<file path="config.mk">
export PLATFORM = asap7
export DESIGN_NAME = uart_word_loader
export DESIGN_NICKNAME = d
export VERILOG_FILES = /design/src/rtl/uart_word_loader.sv
export SDC_FILE = /design/constraint.sdc
export NUM_CORES = 1
export LEC_CHECK = 0
export BUFFER_PORTS_ARGS = -buffer_cell BUFx2_ASAP7_75t_R
export CAP_MARGIN = 30
export CORE_UTILIZATION = 40
export CORNER = WC
export CTS_BUF_LIST = BUFx8_ASAP7_75t_R
export DETAILED_ROUTE_END_ITERATION = 8
export GPL_ROUTABILITY_DRIVEN = 0
export PLACE_DENSITY = 0.67
export SYNTH_ARGS = -nofsm -noshare
export SYNTH_HDL_FRONTEND = slang
export SYNTH_SLANG_ARGS = --single-unit
export TNS_END_PERCENT = 10
</file>
<file path="constraint.sdc">
# times in ps, capacitances in fF
create_clock -name clk -period 570 [get_ports clk]
set_clock_uncertainty 15 [all_clocks]
set_input_delay 57 -clock clk [delete_from_list [all_inputs] [get_ports clk]]
set_output_delay 57 -clock clk [all_outputs]
set_load 1 [all_outputs]
</file>
<file path="src/rtl/uart_word_loader.sv">
// rtl/uart_word_loader.sv - UART program loader: header N, 4*N LE data bytes -> imem words, XOR checksum ACK.
// Optional UART_LOADER_ECHO_EN echoes every popped byte to the TX FIFO one cycle after its pop.
module uart_word_loader #(
  parameter int ADDR_W = 8
) (
  input  logic              clk,
  input  logic              reset,
  input  logic              rx_empty,
  input  logic [7:0]        r_data,
  output logic              rd,
  output logic [7:0]        w_data,
  output logic              wr,
  output logic              mem_we,
  output logic [ADDR_W-1:0] mem_addr,
  output logic [31:0]       mem_wdata,
  output logic              loaded
);

  typedef enum logic [2:0] {IDLE, HDR, LOAD, WRITE, ACK} state_t;

  state_t      state, state_next;
  logic [7:0]  words_left;
  logic [7:0]  checksum;
  logic [1:0]  byte_cnt;
  logic        rd_q;
  logic        pop;

  always_ff @(posedge clk or posedge reset) begin
    if (reset) begin
      state <= IDLE;
    end else begin
      state <= state_next;
    end
  end

  always_comb begin
    state_next = state;
    pop        = 1'b0;
    mem_we     = 1'b0;
    case (state)
      IDLE: begin
        if (!rx_empty) begin
          pop        = 1'b1;
          state_next = HDR;
        end
      end
      HDR: state_next = (words_left == 8'd0) ? ACK : LOAD;
      LOAD: begin
        // One idle cycle after every pop lets the FIFO empty flag catch up.
        if (!rx_empty && !rd_q) begin
          pop = 1'b1;
          if (byte_cnt == 2'd3) state_next = WRITE;
        end
      end
      WRITE: begin
        mem_we     = 1'b1;
        state_next = (words_left == 8'd1) ? ACK : LOAD;
      end
      ACK:     state_next = IDLE;
      default: state_next = IDLE;
    endcase
  end

  // Keep the pop strobe quiet while reset is held, even with a non-empty FIFO.
  assign rd = pop & ~reset;

  always_ff @(posedge clk or posedge reset) begin
    if (reset) begin
      words_left <= 8'd0;
      checksum   <= 8'd0;
      byte_cnt   <= 2'd0;
      rd_q       <= 1'b0;
      mem_addr   <= '0;
      mem_wdata  <= 32'd0;
      loaded     <= 1'b0;
    end else begin
      rd_q <= pop;
      case (state)
        IDLE: begin
          if (pop) begin
            words_left <= r_data;
            checksum   <= r_data;
            loaded     <= 1'b0;
          end
        end
        HDR: begin
          byte_cnt <= 2'd0;
          mem_addr <= '0;
        end
        LOAD: begin
          if (pop) begin
            mem_wdata[{byte_cnt, 3'b000} +: 8] <= r_data;
            checksum <= checksum ^ r_data;
            byte_cnt <= byte_cnt + 2'd1;
          end
        end
        WRITE: begin
          mem_addr   <= mem_addr + 1'b1;
          words_left <= words_left - 8'd1;
        end
        ACK:     loaded <= 1'b1;
        default: ;
      endcase
    end
  end

`ifdef UART_LOADER_ECHO_EN
  logic       echo_valid;
  logic [7:0] echo_byte;

  always_ff @(posedge clk or posedge reset) begin
    if (reset) begin
      echo_valid <= 1'b0;
      echo_byte  <= 8'd0;
    end else begin
      echo_valid <= pop;
      echo_byte  <= r_data;
    end
  end

  // An echo can never land in ACK: ACK always follows HDR or WRITE, neither of which pops.
  assign wr     = (state == ACK) | echo_valid;
  assign w_data = (state == ACK) ? checksum : (echo_valid ? echo_byte : 8'h00);
`else
  assign wr     = (state == ACK);
  assign w_data = (state == ACK) ? checksum : 8'h00;
`endif

endmodule

</file>
Word-level counts from Yosys, hierarchy flattened
Cells that the tools add are included.
- bitwise logic cells: 3
- equality and inequality tests: 11
- reductions and logical operators: 16
- shifts and indexed selects: 2
- muxes and demuxes: 21
- $add $sub $neg: 4
- operators by type and width (cell ; number):
    one-hot mux 8 bit (2 select lines) ; 3
    bitwise mux 32 bit ; 1
    variable shift 8 x 7 -> 32 bit (first input constant) ; 1
    indexed part select 8 x 7 -> 32 bit ; 1
    two-way mux 8 bit ; 3
    two-way mux 3 bit ; 5
    one-hot mux 3 bit (4 select lines) ; 1
    inequality test 2 bit (second input constant) ; 5
    nonzero test 2 bit ; 5
    adder 8 x 1 -> 8 bit (second input constant) ; 1
    equality test 8 x 1 -> 1 bit (second input constant) ; 1
    zero test 8 bit ; 1
    AND reduction 2 bit ; 4
    subtractor 8 x 1 -> 8 bit (second input constant) ; 1
    bitwise XOR 8 bit ; 1
    negation 5 -> 7 bit ; 1
    equality test 3 x 2 -> 1 bit (second input constant) ; 2
    AND reduction 3 bit ; 2
    two-way mux 1 bit ; 4
    one-hot mux 1 bit (2 select lines) ; 2
    one-hot mux 2 bit (2 select lines) ; 1
    equality test 3 x 1 -> 1 bit (second input constant) ; 1
    equality test 3 bit (second input constant) ; 1
    zero test 3 bit ; 1
    other kinds (7) ; 8
- logic and storage cells: 65
- output and inout port bits: 52
- flip-flop bits (word level): 63
- input port bits: 11

Logic depth before layout (Yosys ltp)
Gate-level depths: netlist of run 1.
- depth after elaboration: 6
- mapped depth: 8
- gate-level depth less buffers: 5

Least setup slack after synthesis of run 1
No wires, ideal clock.
- path type: input port to output port
- start: input port reset
- end: output port rd
- cell stages on the path: 2
- required time: 498.0 ps
- slack: 56.1 ps
- buffers on the path: 0
- arrival time: 441.9 ps
- cell sequence: INVx1 AND2x2
- word-level cells in the longest chain between the ends: 2
- RTL lines (what ; RTL line ; RTL):
    from (decl) ; 7 ; input logic reset,
    inverter 1 bit ; 65 ; assign rd = pop & ~reset;
    bitwise AND 1 bit ; 65 ;
    to (decl) ; 10 ; output logic rd,
No other way between the ends.

Worst setup path after layout of run 1
- start: register state[1]
- end: output port mem_we
- word-level cells in the longest chain between the ends: 2
- RTL lines (what ; RTL line ; RTL):
    from (decl) ; 21 ; state_t state, state_next;
    from (signal assigned) ; 32 ; state <= state_next;
    equality test 3 x 2 -> 1 bit ; 40 ; case (state)
    two-way mux 1 bit ; 40 ;
    to (decl) ; 13 ; output logic mem_we,
No other way between the ends.

==> results.md, run 1 <==
- Synth cell count leaders: INVx1, DFFASRHQNx1, OA21x2, AO21x1, OR3x1
- Remaining global-route overflow: 0
- Detailed-route wire length per cell: 1.90 um
- Post-DP HPWL: 772 um
- Skew-Pair Late Insertion Delay: between 70 and 80 ps
- CTS Buf Count: 9
- Main synth FF type: DFFASRHQNx1
- Unrepaired setup endpoints after global routing: no
- Gr busiest metal: M2
- Clock Path Buffers: 2
- GRT Overall Usage: 0.0758
- Post-CTS resize count: 0
- Post-layout util: 0.495
- DRT Pass-1 Iters: 4
- FILL cells: 650
- Post-synth top area cell: DFFASRHQNx1
- Die span in y: 13.1 um
- PwrDens: between 8000 and 9000 nW/um2
- Seq/Total Area, Yosys: 0.483
- Slew Viols, Final: 0
- Crit path launch type: flop
- Initial core utilization: 0.414
- Clk sink count: 63
- Routed Antenna Nets: 0
- Final setup viols: 0
- Routed wire length: around 1100 um
- Area growth syn-to-layout: 19.7%
- Arr. time, crit path: 466 ps
- Reg2Reg Setup Slack: 90 ps
- GR Util M2: 0.174
- CP Max Fanout: 17
- Pin count of the biggest net entering global routing: 37
- Grt M4 use: 0.0233
- Yosys top cell area share: 0.483
- IO Count: 63
- Max Freq: 1.86 GHz
- Distinct cells, synth: 35
- Tmin final: 538 ps
- CP Data Required Time: 498 ps
- Via count: 3719
- Post-synth ARST share: 1.00
- Root Buffer: BUFx8
- Share of layout cells above drive strength 1: 0.324
- CTS hold repair buffers: 1
- H-tree depth: 3
- Hold Crit Class: input port to flop
- DRT M2 WL: 411 um
- Ys Warns: 1
- Status: completed
- Post-Synthesis Cells: around 360
- Drt via density: approximately 6.6
- Most frequent cell after synthesis: INVx1
- Max_slew headroom: 0.469
- Leak Pwr: roughly 560 nW
- Input/output buffers: a little over 60
- Crit Path Category: flop to output port
- CORE AREA: around 120 um2
- Crit share post-route: 0.944
- Post-CTS Setup Inserts: 0
- Final hold violation count: 0
- Vias in the first global route: 3320
- M3 wire len: 514 um
- M3 Usage GRT: 0.144
- Syn avg cell area: 0.136 um2
- Ant. Diodes: 0
- Max IR drop VDD: roughly 3.9 mV
- Clk slew on worst S/H paths: 23 ps
- TritonCTS clock tree: done
- DRT iter0 DRCs: 67
- NumNets Final: slightly below 500
- Row Count: 40
- First-pass GRT wire length: 1690 um
- Wire length on M4: 102 um
- Die ar.: roughly 170 um2
- Die Span X: 13.1 um
- Synthesized cell area: 49.5 um2
- Drt drc: 0
- #FFs+latches synth: 63
- Max-Cap Viols: 0
- Least-Margin Pin Slew: 170 ps
- Setup TNS: 0 ps
- Synth area leaders: DFFASRHQNx1, INVx1, OA21x2
- Crit. End Element: output port
-- area by class of cell --
cell class | instances | area, um2 | area share
repair buffers | 69 | 5.06 | 0.0854
clock buffers | 9 | 1.57 | 0.0266
clock inverters | 7 | 0.583 | 0.00984
well taps | 80 | 2.33 | 0.0394
flip-flops and latches | 63 | 23.9 | 0.403
multi-input cells | 194 | 19.7 | 0.332
inverters | 76 | 3.38 | 0.0571
tie cells | 63 | 2.76 | 0.0465
-- stage by stage --
stage / hold slack (ps) / worst slack [ps] / std cells / power [mW] / instance area (um2)
floorplan: 56.8 / 56.1 / 425 / 0.374 / 52.2
global placement: 79.5 / 102 / 544 / 0.410 / 57.0
detailed placement: 79.8 / 92.2 / 544 / 0.412 / 57.0
CTS: 17.0 / 33.2 / 561 / 0.502 / 59.2
global route: 18.0 / 16.8 / 561 / 0.520 / 59.2
finish: 21.3 / 31.7 / 561 / 0.500 / 59.2
-- power breakdown --
group | internal (mW) | leakage [nW] | total [mW] | switching [mW]
Clock | 0.0464 | 38.9 | 0.0892 | 0.0427
Sequential | 0.167 | 154 | 0.198 | 0.0308
Combinational | 0.109 | 365 | 0.213 | 0.103
-- path summary, 6_finish.rpt --
kind                                   from       endpoint  depth (start not counted)
worst max-delay path               state[1]         mem_we                          4
worst min-delay path              r_data[6]   mem_wdata[6]                          2
worst max register to register     state[0]  words_left[5]                          4
worst min register to register  mem_addr[2]    mem_addr[2]                          1
max in group asynchronous             reset    mem_addr[3]                          4
min in group asynchronous             reset  mem_wdata[16]                          3
-- cells by family (layout without fill, tap and decap cells) --
| kind of cell | after synthesis | in the layout | synth area share |
|---|---|---|---|
| other | 1 | 63 | 0.000884 |
| AOI/OAI and AO/OA | 89 | 89 | 0.195 |
| DFF | 63 | 63 | 0.483 |
| and+or+nand+nor | 105 | 105 | 0.202 |
| buffers and inverters | 105 | 161 | 0.119 |
-- state kept, by name, indices dropped and copies added, names as in the netlist --
name and cells:
mem_wdata 32, checksum 8, mem_addr 8, words_left 8, state 3, byte_cnt 2, loaded 1, rd_q 1
-- worst max-delay path, cell delays in order (launching register included) --
cell and delay (ps):
DFFASRHQNx1 134, BUFx3 64, OR3x1 81, INVx3 58, BUFx2 47
-- per-layer routing --
| metal | part of all wire | up-vias |
|---|---|---|
| M7 | 0 | - |
| M5 | 0.036 | 0 |
| M2 | 0.39 | 2072 |
| M3 | 0.48 | 227 |
| M6 | 0 | 0 |
| M1 | - | 1377 |
| M4 | 0.096 | 43 |
-- cell usage in the layout, fill, tap and decap left out, drive strengths merged, types with 2 or more instances in the layout --
master      n
OR5         4
OAI21      10
AO221       2
OA21       29
AND2        8
AO21       26
AO222       3
OR3        23
AND5        5
DFFASRHQN  63
OR2         2
INV        83
NAND2      18
AND3       20
OR4        14
TIEHI      63
OA211      13
BUF        78
AND4        4
NOR2        6
Note: power is estimated with default switching activity, not from simulation.
==> inputs of run 2 (changes only) <==
--- a/config.mk
+++ b/config.mk
@@ -13,6 +13,7 @@
 export DETAILED_ROUTE_END_ITERATION = 8
 export GPL_ROUTABILITY_DRIVEN = 0
 export PLACE_DENSITY = 0.67
+export SETUP_SLACK_MARGIN = 2.0
 export SYNTH_ARGS = -nofsm -noshare
 export SYNTH_HDL_FRONTEND = slang
 export SYNTH_SLANG_ARGS = --single-unit
==> constraint.sdc (replaced) <==
# times in ps, capacitances in fF
create_clock -name clk -period 530 [get_ports clk]
set_clock_uncertainty 15 [all_clocks]
set_input_delay 53 -clock clk [delete_from_list [all_inputs] [get_ports clk]]
set_output_delay 53 -clock clk [all_outputs]
set_load 1 [all_outputs]
==> results.md, run 2 (same netlist as run 1, synthesis figures left out) <==
- P_sw: 184 uW
- GRT Overall Usage: 0.0761
- Clock Path Buffers: 2
- Crit share post-route: 0.951
- Pin count of the biggest net entering global routing: 43
- Share of layout cells above drive strength 1: 0.331
- Die ar.: 172 um2
- Max-Cap Viols: 0
- Least-Margin Pin Slew: around 200 ps
- DRT iter0 DRCs: 108
- CP cell instances: AND2x2 > OA211x2 > AND2x2 > BUFx2
- Final Instance Area: 59.7 um2
- Hold Crit Class: input port to async pin
- Remaining global-route overflow: 0
- H-tree depth: 3
- Input/output buffers: 62
- Crit path launch type: flop
- Flop pwr share: 0.393
- Row Count: 40
- Commonest non-fill, non-tap cell in the layout: INVx1
- Hold_ws: 13.9 ps
- Arr. time, crit path: 436 ps
- Clk sink count: 63
- Slew Viols, Final: 0
- Logic pwr share: 0.427
- CORE AREA: around 120 um2
- Final hold violation count: 0
- Max_slew headroom: 0.372
- CP Data Required Time: about 460 ps
- CP Max Fanout: 11
- Inst Count DP: 546
- Crit Path Category: flop to output port
- Status: completed
- DRT Pass-1 Iters: 3
- CP max-delay cell: DFFASRHQNx1
- Skew-Pair Late Insertion Delay: ~73 ps
- Final Power: between 500 and 600 uW
- Biggest register: mem_wdata
- Max Freq: 1.98 GHz
- Leak Pwr: 569 nW
- Area growth syn-to-layout: 20.6%
- Final setup viols: 0
- Root Buffer: BUFx8
- Post-layout util: 0.499
- Worst path max stage delay: roughly 150 ps
- Vias in the first global route: 3411
- Switching share of power: 0.342
- Dpl ws: 74.3 ps
- Detailed-route wire length per cell: 1.90 um
- Tmin final: around 500 ps
- NumNets Final: 493
- Max IR drop VDD: between 4 and 5 mV
- TritonCTS clock tree: done
- Final setup margin: ~26 ps
- Routed wire length: between 1000 and 1500 um
- CTS Buf Count: 9
- Fin cells: 566
- Routed Antenna Nets: 0
- Via count: 3727
- Drt via density: 6.58
- Unrepaired setup endpoints after global routing: no
- Clk pwr share: 0.180
- IO Count: 63
- Clk slew on worst S/H paths: 21 ps
- Placed instance area: between 50 and 60 um2
- Ant. Diodes: 0
- First-pass GRT wire length: 1720 um
- Most common cell on crit path: AND2x2
- Crit. End Element: output port
- Int Pwr: 354 uW
- Initial core utilization: 0.414
- Setup TNS: 0 ps
- Drt drc: 0
- Most frequent cells in the layout: INVx1, BUFx2, DFFASRHQNx1, TIEHIx1, OA21x2
- Die Span X: 13.1 um
- Die span in y: 13.1 um
- Max FFs per register: 32
- Post-DP HPWL: 762 um
- PwrDens: 9020 nW/um2
[run 2: changes by cell type in the layout (fill, tap and decap cells not counted)]
cell,change
BUFx8,+2
INVx5,-2
INVx3,+1
INVx6,-1
BUFx2,+6
INVx4,-1
[run 2: final timing paths]
path	startpoint	end	slack, ps	cells after the start
max in group asynchronous	reset	mem_wdata[25]	318	4
hold reg to reg	mem_addr[2]	mem_addr[2]	80	1
setup / recovery	state[0]	rd	26	4
setup reg to reg	state[2]	mem_wdata[17]	62	6
hold / removal	reset	mem_wdata[16]	14	3
min in group clk	r_data[1]	words_left[1]	17	3
[run 2: layer usage]
layer | wire, um | vias to the layer above | track usage
M3 | 531 | 207 | 0.151
M5 | 29 | 0 | 0.0240
M7 | 0 | - | 0
M4 | 103 | 35 | 0.0228
M1 | - | 1388 | -
M6 | 0 | 0 | 0
M2 | 412 | 2097 | 0.175
[run 2: final cells by class]
class | count | area, um2
Clock buffer | 11 | 1.92
Sequential cell | 63 | 23.9
Timing Repair Buffer | 75 | 5.50
Fill cell | 637 | 59.9
Multi-Input combinational cell | 194 | 19.7
Clock inverter | 4 | 0.248
Tie cell | 63 | 2.76
Tap cell | 80 | 2.33
Inverter | 76 | 3.38
[run 2: critical path: cells and delay by family, from the launching register on]
kind / cells / cell delay, ps
AO/OA/AOI/OAI: 1 / 80
flip-flops: 1 / 146
buffers and inverters: 1 / 30
AND/OR/NAND/NOR: 2 / 104
[run 2: timing repair]
item / in CTS / in global routing
hold buffers: 1 / 0
endpoints found under the hold margin: 21 / 0
gates resized for setup: 0 / 0
setup buffers: 0 / 4
endpoints found under the setup margin: 0 / 1
[run 2: power groups by stage]
stage / Sequential [mW] / Clock (mW) / Combinational (mW)
after CTS: 0.212 / 0.0973 / 0.231
after global placement: 0.213 / 0 / 0.228
after floorplan: 0.209 / 0 / 0.193
after global routing: 0.215 / 0.101 / 0.244
final: 0.212 / 0.0968 / 0.230
after detailed placement: 0.214 / 0 / 0.230
==> inputs of run 3 (changes only) <==
--- a/config.mk
+++ b/config.mk
@@ -13,6 +13,7 @@
 export DETAILED_ROUTE_END_ITERATION = 8
 export GPL_ROUTABILITY_DRIVEN = 0
 export PLACE_DENSITY = 0.67
+export RECOVER_POWER = 100
 export SETUP_SLACK_MARGIN = 2.0
 export SYNTH_ARGS = -nofsm -noshare
 export SYNTH_HDL_FRONTEND = slang
==> results.md, run 3 (same netlist as run 1, synthesis figures left out) <==
- Status: completed
- Remaining global-route overflow: 0
- Row Count: 40
- DRT Pass-1 Iters: 3
- Drt via density: 6.61
- Least-Margin Pin Slew: 308 ps
- Pin count of the biggest net entering global routing: between 40 and 50
- FILL cells: ~640
- Worst Hold End: words_left[1]
- Reg2Reg Setup Slack: 42 ps
- Biggest register: mem_wdata
- Input/output buffers: 62
- Initial core utilization: 0.414
- RR Startpoint: state[2]
- Unrepaired setup endpoints after global routing: no
- Slew Viols, Final: 0
- Hold Crit Depth: 3
- Final hold violation count: 0
- Arr. time, crit path: between 400 and 500 ps
- IO Count: 63
- Routed wire length: 1070 um
- Crit Path Category: flop to output port
- Max FFs per register: 32
- Clock Path Buffers: 2
- Ant. Diodes: 0
- DRT iter0 DRCs: ~120
- CORE AREA: about 120 um2
- Routed Antenna Nets: 0
- Hold Crit Class: input port to flop
- CP Data Required Time: 462 ps
- TritonCTS clock tree: done
- Clk sink count: 63
- Post-CTS resize count: 0
- Area of the multi-input gates: roughly 20 um2
- Max-Cap Viols: 0
- PwrDens: 9030 nW/um2
- Final Instance Area: 59.6 um2
- Via count: around 3700
- Setup TNS: 0 ps
- Vias in the first global route: 3411
- Die span in y: ~13 um
- CP Max Fanout: 11
- Detailed-route wire length per cell: about 1.9 um
- NumNets Final: slightly below 500
- Crit. End Element: output port
- Max_slew headroom: 0.0366
- Drt drc: 0
- Share of layout cells above drive strength 1: 0.325
- Root Buffer: BUFx8
- Clk slew on worst S/H paths: 21 ps
- GRT Overall Usage: 0.0761
- Min-delay src: r_data[1]
- Leak Pwr: 566 nW
- R2R Path End: mem_wdata[17]
- Crit path launch type: flop
- Post-DP HPWL: 762 um
- First-pass GRT wire length: approximately 1700 um
- CTS Buf Count: 9
- Skew-Pair Late Insertion Delay: roughly 73 ps
- H-tree depth: 3
- Final setup viols: 0
- Most frequent cells in the layout: INVx1, BUFx2, DFFASRHQNx1, TIEHIx1, OA21x2
- Area growth syn-to-layout: 20.4%
- Max Freq: just under 2 GHz
- Tmin final: 507 ps
- Register-to-Register Path Depth: 6
- Die Span X: 13.1 um
- Final Power: 538 uW
- Max IR drop VDD: between 4 and 5 mV
- Register Area: 23.9 um2
- Placed instance area: ~57 um2
- Die ar.: 172 um2
- Crit share post-route: 0.957
==> run 3: changes by cell type in the layout (fill, tap and decap cells not counted) <==
| cell | before | now |
|---|---|---|
| BUFx3 | 2 | 0 |
| OR4x1 | 5 | 6 |
| INVx1 | 74 | 75 |
| OR5x1 | 2 | 3 |
| OR4x2 | 9 | 8 |
| INVx3 | 3 | 2 |
| BUFx2 | 73 | 75 |
| OR5x2 | 2 | 1 |
==> run 3: what timing repair did <==
item,CTS,global route
endpoints found under the hold margin,21,0
setup endpoints to repair,0,1
setup buffers,0,4
hold buffers,1,0
==> run 3: how the worst max path moves through the flow <==
stage,from,endpoint,slack (ps)
floorplan,reset,rd,24
global placement,state[2],words_left[6],83
detailed placement,state[2],words_left[6],74
CTS,state[2],mem_we,8
global route,state[0],rd,13
finish,state[0],rd,23
==> run 3: layout make-up <==
type,count,area share
multi-input cells,194,0.330
clock buffers,11,0.0323
well taps,80,0.0391
inverters,76,0.0563
flip-flops and latches,63,0.401
clock inverters,4,0.00416
repair buffers,75,0.0917
tie cells,63,0.0462
==> run 3: critical path, stage by stage (launching register included) <==
cell and delay, ps:
DFFASRHQNx1 147, AND2x2 61, OA211x2 80, AND2x2 43, BUFx2 32
==> run 3: report_power, final <==
part	internal, mW	switching [mW]
Sequential	0.180	0.0321
Combinational	0.117	0.112
Clock	0.0565	0.0402
Total	0.354	0.184
==> run 3: metrics by stage <==
| stage | util | worst slack (ps) | hold WS, ps | cells |
|---|---|---|---|---|
| floorplan | - | 24.1 | 52.8 | 425 |
| global placement | 0.478 | 82.8 | 72.7 | 546 |
| detailed placement | 0.478 | 74.3 | 72.2 | 546 |
| CTS | 0.497 | 8.07 | 14.0 | 562 |
| global route | 0.499 | 12.8 | 17.3 | 566 |
| finish | 0.499 | 23.0 | 16.3 | 566 |
==> run 3: metal layers <==
metal / global-route usage / wire (um) / part of all wire
M4: 0.0228 / 105 / 0.098
M7: 0 / 0 / 0
M6: 0 / 0 / 0
M5: 0.0240 / 29 / 0.027
M3: 0.151 / 529 / 0.49
M2: 0.175 / 410 / 0.38
